[config.mk]
export PLATFORM = asap7
export DESIGN_NAME = muldiv_seq_flat
export DESIGN_NICKNAME = d
export VERILOG_FILES = /design/src/rtl/muldiv_seq_if.sv /design/src/rtl/muldiv_seq.sv /design/src/flat_wrapper.sv
export SDC_FILE = /design/constraint.sdc
export NUM_CORES = 1
export LEC_CHECK = 0
export ABC_AREA = 0
export BUFFER_PORTS_ARGS = -buffer_cell BUFx2_ASAP7_75t_R
export CORE_MARGIN = 1.2
export CORE_UTILIZATION = 43
export CORNER = TC
export CTS_CLUSTER_DIAMETER = 40
export DETAILED_ROUTE_END_ITERATION = 16
export PLACE_DENSITY = 0.64
export SETUP_SLACK_MARGIN = 5.0
export SKIP_LAST_GASP = 1
export SLEW_MARGIN = 20
export SYNTH_ARGS = -nofsm -noshare
export SYNTH_HDL_FRONTEND = slang
export SYNTH_SLANG_ARGS = --single-unit
[constraint.sdc]
# times in ps, capacitances in fF
create_clock -name clk -period 610 [get_ports clk]
set_clock_uncertainty 5 [all_clocks]
set_input_delay 61 -clock clk [delete_from_list [all_inputs] [get_ports clk]]
set_output_delay 61 -clock clk [all_outputs]
set_load 5 [all_outputs]
[src/rtl/muldiv_seq_if.sv]
// muldiv_seq_if: request, MTHI/MTLO and result bundle for the sequential multiply/divide unit
interface muldiv_seq_if;
  logic        start, op, flush, wr_hi, wr_lo;
  logic [31:0] rs_val, rt_val, wr_data;
  logic        stall_req, busy, done, div_by_zero;
  logic [31:0] hi, lo;
  modport master (
    output start, op, rs_val, rt_val, flush, wr_hi, wr_lo, wr_data,
    input  stall_req, busy, done, div_by_zero, hi, lo
  );
  modport slave (
    input  start, op, rs_val, rt_val, flush, wr_hi, wr_lo, wr_data,
    output stall_req, busy, done, div_by_zero, hi, lo
  );
endinterface

[src/rtl/muldiv_seq.sv]
// muldiv_seq: 32-cycle MULTU/DIVU unit owning the architectural HI/LO registers
module muldiv_seq (
  input logic            clk,
  input logic            Rst,
  muldiv_seq_if.slave    bus
);
  typedef enum logic [1:0] {IDLE, MUL, DIV, DONE} state_e;
  state_e      state_q, state_d;
  logic [5:0]  cnt_q, cnt_d;
  logic [63:0] acc_q, acc_d;
  logic [31:0] b_q, b_d, hi_q, hi_d, lo_q, lo_d;
  logic        dbz_q, dbz_d;
  logic [32:0] add, rem, diff;
  logic        accept, last;
  always_comb begin
    accept  = state_q == IDLE && bus.start && !bus.flush;
    last    = cnt_q == 6'd31;
    add     = {1'b0, acc_q[63:32]} + (acc_q[0] ? {1'b0, b_q} : 33'd0);
    rem     = {acc_q[63:32], acc_q[31]};
    diff    = rem - {1'b0, b_q};
    state_d = state_q;
    cnt_d   = cnt_q;
    acc_d   = acc_q;
    b_d     = b_q;
    hi_d    = hi_q;
    lo_d    = lo_q;
    dbz_d   = dbz_q;
    case (state_q)
      IDLE: begin
        if (accept) begin
          state_d = bus.op ? DIV : MUL;
          cnt_d   = 6'd0;
          acc_d   = {32'd0, bus.op ? bus.rs_val : bus.rt_val};
          b_d     = bus.op ? bus.rt_val : bus.rs_val;
        end else if (!bus.start) begin
          hi_d = bus.wr_hi ? bus.wr_data : hi_q;
          lo_d = bus.wr_lo ? bus.wr_data : lo_q;
        end
      end
      MUL, DIV: begin
        // a borrow out of the 33-bit subtract means the divisor did not fit: restore
        acc_d   = state_q == MUL ? {add, acc_q[31:1]}
                                 : {diff[32] ? rem[31:0] : diff[31:0], acc_q[30:0], ~diff[32]};
        cnt_d   = cnt_q + 6'd1;
        state_d = bus.flush ? IDLE : last ? DONE : state_q;
        if (!bus.flush && last) begin
          hi_d  = acc_d[63:32];
          lo_d  = acc_d[31:0];
          dbz_d = state_q == DIV ? b_q == 32'd0 : dbz_q;
        end
      end
      DONE: state_d = IDLE;
    endcase
  end
  always_ff @(posedge clk) begin
    if (Rst) begin
      state_q <= IDLE;
      cnt_q   <= 6'd0;
      acc_q   <= 64'd0;
      b_q     <= 32'd0;
      hi_q    <= 32'd0;
      lo_q    <= 32'd0;
      dbz_q   <= 1'b0;
    end else begin
      state_q <= state_d;
      cnt_q   <= cnt_d;
      acc_q   <= acc_d;
      b_q     <= b_d;
      hi_q    <= hi_d;
      lo_q    <= lo_d;
      dbz_q   <= dbz_d;
    end
  end
  assign bus.busy        = state_q == MUL || state_q == DIV;
  assign bus.done        = state_q == DONE;
  assign bus.stall_req   = bus.busy || (state_q == IDLE && bus.start && (bus.wr_hi || bus.wr_lo));
  assign bus.div_by_zero = dbz_q;
  assign bus.hi          = hi_q;
  assign bus.lo          = lo_q;
endmodule

[src/flat_wrapper.sv]
// flat-port wrapper written by rule: the top's interface ports become plain ports
module muldiv_seq_flat 
  (clk, Rst, bus_start, bus_op, bus_rs_val, bus_rt_val, bus_flush, bus_wr_hi, bus_wr_lo, bus_wr_data, bus_stall_req, bus_busy, bus_done, bus_div_by_zero, bus_hi, bus_lo);
  muldiv_seq_if bus_i ();
  input logic clk;
  input logic Rst;
  input wire logic [$bits(bus_i.start)-1:0] bus_start;
  input wire logic [$bits(bus_i.op)-1:0] bus_op;
  input wire logic [$bits(bus_i.rs_val)-1:0] bus_rs_val;
  input wire logic [$bits(bus_i.rt_val)-1:0] bus_rt_val;
  input wire logic [$bits(bus_i.flush)-1:0] bus_flush;
  input wire logic [$bits(bus_i.wr_hi)-1:0] bus_wr_hi;
  input wire logic [$bits(bus_i.wr_lo)-1:0] bus_wr_lo;
  input wire logic [$bits(bus_i.wr_data)-1:0] bus_wr_data;
  output wire logic [$bits(bus_i.stall_req)-1:0] bus_stall_req;
  output wire logic [$bits(bus_i.busy)-1:0] bus_busy;
  output wire logic [$bits(bus_i.done)-1:0] bus_done;
  output wire logic [$bits(bus_i.div_by_zero)-1:0] bus_div_by_zero;
  output wire logic [$bits(bus_i.hi)-1:0] bus_hi;
  output wire logic [$bits(bus_i.lo)-1:0] bus_lo;
  assign bus_i.start = bus_start;
  assign bus_i.op = bus_op;
  assign bus_i.rs_val = bus_rs_val;
  assign bus_i.rt_val = bus_rt_val;
  assign bus_i.flush = bus_flush;
  assign bus_i.wr_hi = bus_wr_hi;
  assign bus_i.wr_lo = bus_wr_lo;
  assign bus_i.wr_data = bus_wr_data;
  assign bus_stall_req = bus_i.stall_req;
  assign bus_busy = bus_i.busy;
  assign bus_done = bus_i.done;
  assign bus_div_by_zero = bus_i.div_by_zero;
  assign bus_hi = bus_i.hi;
  assign bus_lo = bus_i.lo;
  muldiv_seq u_core (.clk(clk), .Rst(Rst), .bus(bus_i));
endmodule
# ---- Word-level counts from Yosys, hierarchy flattened
# Index checks and enable logic that the tools add are counted.
dict set report op_classes {
  addsub 3
  eq_ne 11
  n_mux 24
  n_bitwise 1
  reduce_logical 18
}
# cell n
set ops {}
lappend ops {{$mux 32} 12}
lappend ops {{$mux 64} 2}
lappend ops {{$pmux 32 s2} 2}
lappend ops {{$pmux 64 s2} 1}
lappend ops {{$add 32x33->33} 1}
lappend ops {{$sub 33x32->33} 1}
lappend ops {{$logic_not 32->1} 1}
lappend ops {{$pmux 6 s2} 1}
lappend ops {{$reduce_and 5->1} 2}
lappend ops {{$mux 2} 4}
lappend ops {{$ne 2x2->1 const B} 4}
lappend ops {{$add 6x1->6 const B} 1}
lappend ops {{$eq 6x5->1 const B} 1}
lappend ops {{$mux 6} 1}
lappend ops {{$pmux 2 s3} 1}
lappend ops {{$reduce_and 2->1} 3}
lappend ops {{$eq 2x2->1 const B} 2}
lappend ops {{$logic_and 1x1->1} 4}
lappend ops {{$ne 2x1->1 const B} 2}
lappend ops {{$logic_or 1x1->1} 3}
lappend ops {{$ne 3x2->1 const B} 1}
lappend ops {{$reduce_and 3->1} 1}
lappend ops {{$eq 2x1->1 const B} 1}
lappend ops {{$logic_not 2->1} 1}
lappend ops {{4 further kinds} 4}
dict set report totals {
  regBits 169
  in_bits 103
  output_inout_bits 68
}

# ---- Depth between registers and ports, before layout
# Gate-level depths: netlist of the first run.
dict set report depth {
  ltp_word 5
  mapped_depth 17
  depth_no_buf 12
}

# ---- Worst setup path before layout of the first run
# OpenSTA, ideal clock, no wires.
dict set report synth_path {
  path_kind {reg-to-reg}
  start {register u_core.acc_q[0]}
  end {register u_core.hi_q[29], in the netlist u_core.bus.hi[29]}
  setup_ps 19.7
  t_arrival_ps 595.0
  setup_slack_ps -9.7
  stages_incl_launch_ff 18
  cell_sequence {DFFHQNx1 BUFx3 BUFx2 BUFx2 BUFx2 BUFx2 OR2x2 FAx1 INVx1 OA21x2 OR3x1 AO33x2 AO211x2 OA21x2 OA211x2 XNOR2x2 AO22x1 OA31x2}
}
dict set report synth_via {
  elab_chain_len 5
}
# element line_no
set synth_lines {}
lappend synth_lines {{start: declaration} muldiv_seq.sv:10} ;# logic [63:0] acc_q, acc_d;
lappend synth_lines {{start signal: assignment} muldiv_seq.sv:59} ;# acc_q <= 64'd0;
lappend synth_lines {{start signal: assignment} muldiv_seq.sv:67} ;# acc_q <= acc_d;
lappend synth_lines {{$mux 32} muldiv_seq.sv:18} ;# add = {1'b0, acc_q[63:32]} + (acc_q[0] ? {1'b0, b_q} : 33'd0);
lappend synth_lines {{$add 32x33->33} muldiv_seq.sv:18}
lappend synth_lines {{$mux 64} muldiv_seq.sv:42} ;# acc_d = state_q == MUL ? {add, acc_q[31:1]}
lappend synth_lines {{$mux 32} muldiv_seq.sv:46} ;# if (!bus.flush && last) begin
lappend synth_lines {{$pmux 32 s2} muldiv_seq.sv:28} ;# case (state_q)
lappend synth_lines {{end signal: assignment} muldiv_seq.sv:69} ;# hi_q <= hi_d;
lappend synth_lines {{end: declaration} muldiv_seq.sv:11} ;# logic [31:0] b_q, b_d, hi_q, hi_d, lo_q, lo_d;
# Every way passes these cells. The select of a mux whose other input is x is not followed.
# A chain may end at the register's enable or synchronous reset.

# ---- Final worst setup path of the first run
dict set report layout_path {
  start {register u_core.acc_q[49]}
  end {register u_core.hi_q[19], in the netlist u_core.bus.hi[19]}
}
dict set report layout_via {
  elab_chain_len 5
  word_cells_on_any_way 6
}
# element line_no
set layout_lines {}
lappend layout_lines {{$sub 33x32->33} muldiv_seq.sv:20} ;# diff = rem - {1'b0, b_q};
lappend layout_lines {{$mux 32} muldiv_seq.sv:43} ;# : {diff[32] ? rem[31:0] : diff[31:0], acc_q[30:0], ~diff[32]};
lappend layout_lines {{$mux 64 (*)} muldiv_seq.sv:42}
lappend layout_lines {{$mux 32 (*)} muldiv_seq.sv:46}
lappend layout_lines {{$pmux 32 s2 (*)} muldiv_seq.sv:28}
# Every way passes the cells marked *; elsewhere a longest branch is shown, timed or not. The select of a mux whose other input is x is not followed.

==> results of run 1 <==
==> metal layers <==
layer,vias to the layer above,track usage
M3,1396,0.2422
M5,10,0.02581
M2,10980,0.2760
M4,173,0.03775
M1,7239,-
M7,-,0
M6,0,0.002125
==> kinds of logic after synthesis <==
| group | share of synthesized area |
|---|---|
| flops | 0.2077 |
| simple gates | 0.2031 |
| fa+ha+maj | 0.01727 |
| xor+xnor | 0.09108 |
| buf+inv | 0.1030 |
| compound gates | 0.3779 |
==> area by class of cell <==
type	instances	area, um^2
flip-flops and latches	169	49.31
repair buffers	223	17.53
well taps	172	5.016
clock buffers	21	6.371
clock inverters	10	1.954
fillers	2743	289.6
inverters	247	10.89
multi-input cells	1431	163.5
==> per-stage QoR <==
stage	setup slack, ps	util	instances	hold slack [ps]
2_1_floorplan	6.102	-	2022	51.38
3_3_place_gp	90.15	0.4525	2242	53.96
3_5_place_dp	84.10	0.4525	2242	54.74
4_1_cts	74.19	0.4678	2273	13.37
5_1_grt	54.69	0.4678	2273	13.46
6_report	63.76	0.4678	2273	16.91
==> Yosys cell counts (10+ instances only) <==
cell type / n
BUFx3: 18
AND2x2: 86
AO32x1: 18
OA21x2: 140
OAI21x1: 24
AND3x1: 43
AOI21x1: 51
OR4x1: 24
AO22x1: 26
NAND2x1: 136
AO221x1: 52
OR2x2: 40
OA31x2: 14
AO21x1: 175
AOI221x1: 23
OA211x2: 98
MAJx2: 27
INVx1: 244
NOR2x1: 89
DFFHQNx1: 169
OR3x1: 66
AND4x1: 24
OA22x2: 43
AOI211x1: 36
XNOR2x2: 121
AOI22x1: 10
BUFx2: 148
==> worst max path at each step <==
stage,from,endpoint,slack (ps),cells after the start
after detailed placement,u_core.acc_q[50]$_SDFFE_PP0P_,u_core.bus.hi[19]$_SDFFE_PP0P_,84,11
after global routing,u_core.acc_q[50]$_SDFFE_PP0P_,u_core.bus.hi[19]$_SDFFE_PP0P_,55,11
after floorplan,u_core.acc_q[0]$_SDFFE_PP0P_,u_core.bus.hi[29]$_SDFFE_PP0P_,6,17
after CTS,u_core.acc_q[49]$_SDFFE_PP0P_,u_core.bus.hi[19]$_SDFFE_PP0P_,74,11
after global placement,u_core.acc_q[49]$_SDFFE_PP0P_,u_core.bus.hi[19]$_SDFFE_PP0P_,90,11
final,u_core.acc_q[49]$_SDFFE_PP0P_,u_core.bus.hi[19]$_SDFFE_PP0P_,64,11
==> power groups by stage <==
| stage | logic [mW] | clock network [mW] | registers (mW) |
|---|---|---|---|
| 2_1_floorplan | 0.421 | 0 | 0.390 |
| 3_3_place_gp | 0.475 | 0 | 0.405 |
| 3_5_place_dp | 0.477 | 0 | 0.405 |
| 4_1_cts | 0.479 | 0.398 | 0.396 |
| 5_1_grt | 0.500 | 0.410 | 0.397 |
| 6_report | 0.484 | 0.397 | 0.396 |
==> sequential cells by signal, summed over array words and instances (netlist names) <==
register / cells
u_core.bus.lo: 32
u_core.bus.div_by_zero: 1
u_core.b_q: 32
u_core.bus.hi: 32
u_core.state_q: 2
u_core.cnt_q: 6
u_core.acc_q: 64
==> worst reg2reg max path: stages, from the launching register on <==
cell,delay (ps)
DFFHQNx1,93
XNOR2x2,55
AND2x2,25
AO32x2,41
AO221x1,36
AO221x1,38
OR3x2,61
NAND2x1,70
BUFx3,40
NAND2x1,10
OA211x2,35
AOI221x1,17
==> results.json, run 1 <==
{
  "layout-drive-gt1-share": 0.4098,
  "synth_area_leaders": "DFFHQNx1 (21%), XNOR2x2 (8.2%), AO21x1 (6.5%), OA21x2 (6.0%), NAND2x1 (5.0%)",
  "cts_resized": 0,
  "gp_congestion": 0.6160,
  "grt_remaining_overflow": 0,
  "cts_buffers": 17,
  "fin_tns_setup_ps": 0,
  "path_clk_slew_ps": 15,
  "area_growth_pct": 7.314,
  "tritoncts": "done",
  "r2r-start": "u_core.acc_q[49]$_SDFFE_PP0P_",
  "critPathTopFamily": "compound AO/OA/AOI/OAI gates",
  "vdd_drop_max_uv": 2650,
  "hold_violations": 0,
  "slowest_stage": "DFFHQNx1",
  "cellPowerDensity_mw_per_mm2": 5016,
  "ys_types": 52,
  "worst_setup_path_end_kind": "flip-flop",
  "wl_m3_um": 3363,
  "clock_latency_ps": 85,
  "fmax_ghz": 1.831,
  "crit_arrival_ps": 602,
  "grt_pass1_vias": 16920,
  "core-area_um2": 544.2,
  "grt_pass1_wl_um": 10010,
  "drv_cap": 0,
  "cts_root_buffer": "BUFx8",
  "die_w_um": 25.89,
  "dieArea_um2": 670.2,
  "rsz0062_at_grt": "no",
  "holdPathStages": 3,
  "path_buf_inv": 1,
  "yosysTopAreaCell": "DFFHQNx1",
  "rows": 86,
  "htree_levels": 4,
  "final_common_cell": "INVx1",
  "min_from": "bus_wr_data[26]",
  "hold_class": "primary input to flip-flop",
  "cts_num_sinks": 169,
  "tightest_slew_ps": 203.5,
  "start_util": 0.4359,
  "synth_cells": 2022,
  "ant_nets": 0,
  "grt_usage": 0.1200,
  "reg2reg_depth": 11,
  "synth_ff_type": "DFFHQNx1",
  "pwr-share-seq": 0.310,
  "whs_endpoint": "u_core.bus.hi[26]$_SDFFE_PP0P_",
  "status": "complete, no violations",
  "synth_nets": 2127,
  "vias": 19790,
  "path_cells": "XNOR2x2, AND2x2, AO32x2, AO221x1, AO221x1, OR3x2, NAND2x1, BUFx3, NAND2x1, OA211x2, AOI221x1",
  "period_needed_ps": 546.2,
  "mostFrequentLayoutCells": "INVx1 (241), AO21x1 (175), BUFx2 (169)",
  "pin_count": 171,
  "wl_m2_um": 2568,
  "fin_area_um2": 254.6,
  "first_pass_iters": 4,
  "combPwrFrac": 0.379,
  "post-route-period-util": 0.8955,
  "r2r_end": "u_core.bus.hi[19]$_SDFFE_PP0P_",
  "die-height_um": 25.89,
  "crit_type": "flip-flop to flip-flop",
  "grt_max_degree": 72,
  "power_leakage_nw": 237.4,
  "io_buffers": 170,
  "p_switching_mw": 0.4530,
  "post-cts-setup-buffer-count": 0,
  "dp_hpwl_um": 5363,
  "ys_seq_elements": 169,
  "routed_wl_um": 6906,
  "dr.max_layer_used": "M6",
  "place_area_um2": 246.3,
  "async_flop_share": 0,
  "rrSetupSlack_ps": 64,
  "p_int_mw": 0.8238,
  "holdBufCountCts": 0,
  "drv_slew": 0,
  "worstPathMaxFanout": 15,
  "seq_area_frac_synth": 0.2077,
  "syn_area_um2": 237.2,
  "wl_m4_um": 767,
  "netlist.area_leader.share": 0.2077,
  "nets": 2194,
  "cts_max_path_buffers": 2,
  "cp-start-kind": "flip-flop",
  "viasPerCell": 8.708,
  "max_stage_delay_ps": 93,
  "yosys_warnings": 1,
  "setup_violations": 0,
  "required_ps": 666,
  "syn_area_per_cell_um2": 0.1173,
  "wl_per_cell_um": 3.038,
  "slew-limit-headroom": 0.3639,
  "drt_iter0_drc": 450,
  "swShare": 0.3547,
  "drc": 0,
  "power.total_mw": 1.277,
  "clockPowerShare": 0.311,
  "num_antenna_cells": 0
}
Power figures use the tool's default switching activity.
==> run 2, diff against run 1 <==
CORE_ASPECT_RATIO = 1.75   (was unset)
CORE_MARGIN = 1   (was 1.2)
SKIP_LAST_GASP = unset   (was 1)
==> results.json, run 2 (same netlist as run 1, synthesis figures left out) <==
{
  "status": "complete, no violations",
  "cts_root_buffer": "BUFx8",
  "ant_nets": 0,
  "drv_cap": 0,
  "io_buffers": 170,
  "area_growth_pct": 8.242,
  "tightest_slew_ps": 181.4,
  "drt_iter0_drc": 565,
  "cts_max_path_buffers": 2,
  "layout-drive-gt1-share": 0.4104,
  "largest_register_ff_count": 64,
  "post-cts-setup-buffer-count": 0,
  "slowest_stage": "DFFHQNx1",
  "path_clk_slew_ps": 17,
  "gp_congestion": 0.6765,
  "required_ps": 544,
  "setup_ws_ps": 69.03,
  "rsz0062_at_grt": "no",
  "holdWs_ps": 18.84,
  "worst_setup_path_end_kind": "primary output",
  "clock_latency_ps": 84,
  "cp-start-kind": "flip-flop",
  "first_pass_iters": 5,
  "num_antenna_cells": 0,
  "dp_hpwl_um": 5275,
  "holdBufCountCts": 0,
  "path_cells": "NAND2x1, AND2x2, INVx2, BUFx6f, BUFx2",
  "wl_m3_um": 3628,
  "tritoncts": "done",
  "fillCellCount": 2771,
  "vias": 19410,
  "htree_levels": 4,
  "max_stage_delay_ps": 103,
  "fin_tns_setup_ps": 0,
  "cts_buffers": 17,
  "cts_resized": 0,
  "rows": 114,
  "multi_input_area_um2": 163.5,
  "fmax_ghz": 1.849,
  "drc": 0,
  "wl_per_cell_um": 2.943,
  "dieArea_um2": 653.3,
  "crit_type": "flip-flop to primary output",
  "drv_slew": 0,
  "wl_m2_um": 2318,
  "pre_cts_ws_ps": 105.4,
  "crit_arrival_ps": 475,
  "worstPathMaxFanout": 36,
  "core-area_um2": 545.2,
  "grt_pass1_wl_um": 10070,
  "routed_wl_um": 6861,
  "mostFrequentLayoutCells": "INVx1 (241), AO21x1 (175), BUFx2 (168), DFFHQNx1 (168), OA21x2 (140)",
  "largest_register": "u_core.acc_q",
  "cellPowerDensity_mw_per_mm2": 4963,
  "grt_pass1_vias": 17700,
  "grt_usage": 0.1232,
  "cts_num_sinks": 169,
  "setup_violations": 0,
  "grt_max_degree": 70,
  "hold_violations": 0,
  "regArea_um2": 49.31,
  "die-height_um": 33.07,
  "nets": 2195,
  "pin_count": 171,
  "post-route-util": 0.4710,
  "grt_remaining_overflow": 0,
  "vdd_drop_max_uv": 2457,
  "post-route-period-util": 0.8868,
  "period_needed_ps": 541.0,
  "final_common_cell": "INVx1",
  "start_util": 0.4351,
  "hold_class": "primary input to flip-flop",
  "viasPerCell": 8.328,
  "power.total_mw": 1.274,
  "wl_m4_um": 648,
  "die_w_um": 19.76,
  "power_leakage_nw": 237.3,
  "slew-limit-headroom": 0.4332
}
## run 2: path summary, 6_finish.rpt
| check | startpoint | to | slack [ps] | cells past startpoint |
|---|---|---|---|---|
| min | bus_rs_val[27] | u_core.b_q[27]$_SDFFE_PP0P_ | 19 | 4 |
| min reg2reg | u_core.bus.lo[31]$_SDFFE_PP0P_ | u_core.bus.lo[31]$_SDFFE_PP0P_ | 55 | 1 |
| max | u_core.state_q[0]$_SDFFE_PP0P_ | bus_busy | 69 | 5 |
| max reg2reg | u_core.acc_q[39]$_SDFFE_PP0P_ | u_core.acc_q[45]$_SDFFE_PP0P_ | 86 | 10 |
## run 2: cell type report
| cell class | count | share of cell area |
|---|---|---|
| clock buffers | 19 | 0.02283 |
| inverters | 247 | 0.04241 |
| repair buffers | 224 | 0.06973 |
| multi-input cells | 1431 | 0.6368 |
| flip-flops and latches | 169 | 0.1920 |
| clock inverters | 13 | 0.01033 |
| well taps | 228 | 0.02589 |
## run 2: critical path, delay by kind of cell, from the launching register on
| family | cells | cell delay [ps] |
|---|---|---|
| buf+inv | 3 | 141 |
| flops | 1 | 103 |
| simple gates | 2 | 127 |
## run 2: metal layers
metal / global-route usage / share of wire / up-vias
M4: 0.02862 / 0.094 / 157
M1: - / - / 7242
M6: 0 / 0 / 2
M2: 0.2551 / 0.34 / 10770
M5: 0.03681 / 0.038 / 2
M7: 0.0004197 / 0.00029 / -
M3: 0.2735 / 0.53 / 1236
## run 2: power breakdown
part           internal, mW  switching (mW)
clock network         0.220           0.170
logic                 0.225           0.262
registers             0.366          0.0311
total                 0.811           0.463
## run 2: metrics by stage
stage | area (um^2) | std cells
6_report | 256.8 | 2331
5_1_grt | 256.8 | 2331
4_1_cts | 256.2 | 2329
3_5_place_dp | 247.7 | 2297
3_3_place_gp | 247.7 | 2297
2_1_floorplan | 237.3 | 2022
==> run 3, diff against run 2 <==
CORE_UTILIZATION = 55   (was 43)
PLACE_DENSITY = 0.78   (was 0.64)
clock period = 460 ps   (was 610 ps; I/O delays follow)
==> results.json, run 3 (same netlist as run 1, synthesis figures left out) <==
{
  "crit_arrival_ps": 550,
  "pin_count": 171,
  "num_antenna_cells": 0,
  "combPwrFrac": 0.401,
  "ant_nets": 0,
  "vdd_drop_max_uv": 2985,
  "drt_iter0_drc": 535,
  "swShare": 0.3472,
  "htree_levels": 4,
  "fin_tns_setup_ps": -248.5,
  "path_cells": "BUFx3, BUFx16f, OR2x2, XNOR2x2, OA31x2, OA22x2, OR4x1, OA211x2, AND3x1, XNOR2x2, AO22x1, OA21x2",
  "clockPowerShare": 0.305,
  "wl_m3_um": 3518,
  "die_w_um": 17.70,
  "wl_m2_um": 2132,
  "path_clk_slew_ps": 15,
  "grt_usage": 0.1523,
  "max_stage_delay_ps": 67,
  "area_growth_pct": 13.05,
  "worst_setup_path_end_kind": "flip-flop",
  "drv_cap": 0,
  "dp.cells": 2393,
  "post-route-util": 0.6280,
  "min_from": "bus_wr_data[4]",
  "crit_type": "flip-flop to flip-flop",
  "grt_max_degree": 108,
  "core-area_um2": 427.0,
  "final_common_cell": "INVx1",
  "cts_num_sinks": 169,
  "post-route-period-util": 1.063,
  "pre_cts_ws_ps": -4.659,
  "mostFrequentLayoutCells": "INVx1 (240), AO21x1 (174), BUFx2 (170)",
  "cellPowerDensity_mw_per_mm2": 6545,
  "setup_violations": 26,
  "wl_m4_um": 806,
  "viasPerCell": 8.384,
  "p_switching_mw": 0.6095,
  "routed_wl_um": 6831,
  "tightest_slew_ps": 242.8,
  "cp-start-kind": "flip-flop",
  "setup_ws_ps": -29.09,
  "r2r-start": "u_core.acc_q[0]$_SDFFE_PP0P_",
  "status": "finished, violations left",
  "drv_slew": 0,
  "cts_max_path_buffers": 2,
  "slew-limit-headroom": 0.2412,
  "drc": 0,
  "dp_hpwl_um": 5333,
  "gp_congestion": 0.6383,
  "rrSetupSlack_ps": -29,
  "clock_latency_ps": 83,
  "io_buffers": 170,
  "first_pass_iters": 4,
  "largest_register": "u_core.acc_q",
  "wl_per_cell_um": 2.805,
  "required_ps": 521,
  "hold_violations": 0,
  "holdPathStages": 4,
  "hold_class": "primary input to flip-flop",
  "pwr-share-seq": 0.294,
  "dr.max_layer_used": "M7",
  "slowest_stage": "DFFHQNx3",
  "largest_register_ff_count": 64,
  "grt_remaining_overflow": 0,
  "holdBufCountCts": 0,
  "fmax_ghz": 2.045,
  "cts_buffers": 17,
  "die-height_um": 29.47,
  "rows": 101,
  "cts_root_buffer": "BUFx8",
  "grt_pass1_vias": 18570,
  "cpMostUsedCell": "XNOR2x2",
  "power.total_mw": 1.755,
  "nets": 2325,
  "dieArea_um2": 521.6,
  "rsz0062_at_grt": "yes",
  "worstPathMaxFanout": 42,
  "grt_pass1_wl_um": 10080,
  "period_needed_ps": 489.1,
  "vias": 20420,
  "whs_endpoint": "u_core.bus.hi[4]$_SDFFE_PP0P_",
  "reg2reg_depth": 12,
  "p_int_mw": 1.146,
  "violations": "setup timing",
  "layout-drive-gt1-share": 0.4501,
  "critPathLaunch": "u_core.acc_q[0]$_SDFFE_PP0P_",
  "power_leakage_nw": 265.6,
  "start_util": 0.5555,
  "r2r_end": "u_core.bus.hi[28]$_SDFFE_PP0P_",
  "stdcell_count": 2435,
  "tritoncts": "done"
}
==> run 3: worst max-delay path: cells and delay by family (launching register included) <==
kind	cells	cell delay (ps)
compound gates	5	147
flops	1	67
buf+inv	2	58
simple gates	3	100
xor+xnor	2	66
==> run 3: worst max path at each step <==
stage / end / slack, ps / depth (start not counted)
6_report: u_core.bus.hi[28]$_SDFFE_PP0P_ / -29 / 12
2_1_floorplan: u_core.bus.hi[29]$_SDFFE_PP0P_ / -73 / 17
3_5_place_dp: u_core.bus.hi[29]$_SDFFE_PP0P_ / -5 / 12
3_3_place_gp: u_core.bus.hi[29]$_SDFFE_PP0P_ / -0.03 / 12
5_1_grt: u_core.bus.hi[25]$_SDFFE_PP0P_ / -22 / 13
4_1_cts: u_core.bus.hi[23]$_SDFFE_PP0P_ / -4 / 13
==> run 3: timing repair <==
item,CTS,global route
endpoints found under the setup margin,36,56
pin swaps,9,14
gates resized for setup,11,11
setup buffers,3,6
endpoints found under the hold margin,0,0
gates cloned,0,1
==> run 3: stage by stage <==
stage | instance area, um^2 | hold slack [ps]
3_5_place_dp | 258.5 | 55.79
4_1_cts | 267.1 | 0.5396
5_1_grt | 268.2 | 2.615
2_1_floorplan | 238.2 | 51.38
3_3_place_gp | 258.5 | 56.19
6_report | 268.2 | 3.925
==> run 3: layer usage <==
metal	vias up	GRT usage
M1	7500	-
M2	11040	0.3057
M3	1650	0.3324
M4	212	0.03821
M5	9	0.05953
M6	6	0.0008245
M7	-	0.003316
==> run 3: layout make-up <==
class / instances / area (um^2)
inverters: 247 / 10.91
multi-input cells: 1431 / 163.9
well taps: 202 / 5.890
clock inverters: 8 / 0.8456
fillers: 2121 / 158.9
flip-flops and latches: 169 / 49.32
clock buffers: 24 / 6.896
repair buffers: 354 / 30.43
==> run 3: power groups by stage <==
stage	combinational, mW	sequential [mW]	clock (mW)
after floorplan	0.564	0.517	0
after global placement	0.675	0.527	0
after detailed placement	0.680	0.527	0
after CTS	0.687	0.515	0.536
after global routing	0.721	0.516	0.548
final	0.705	0.515	0.535
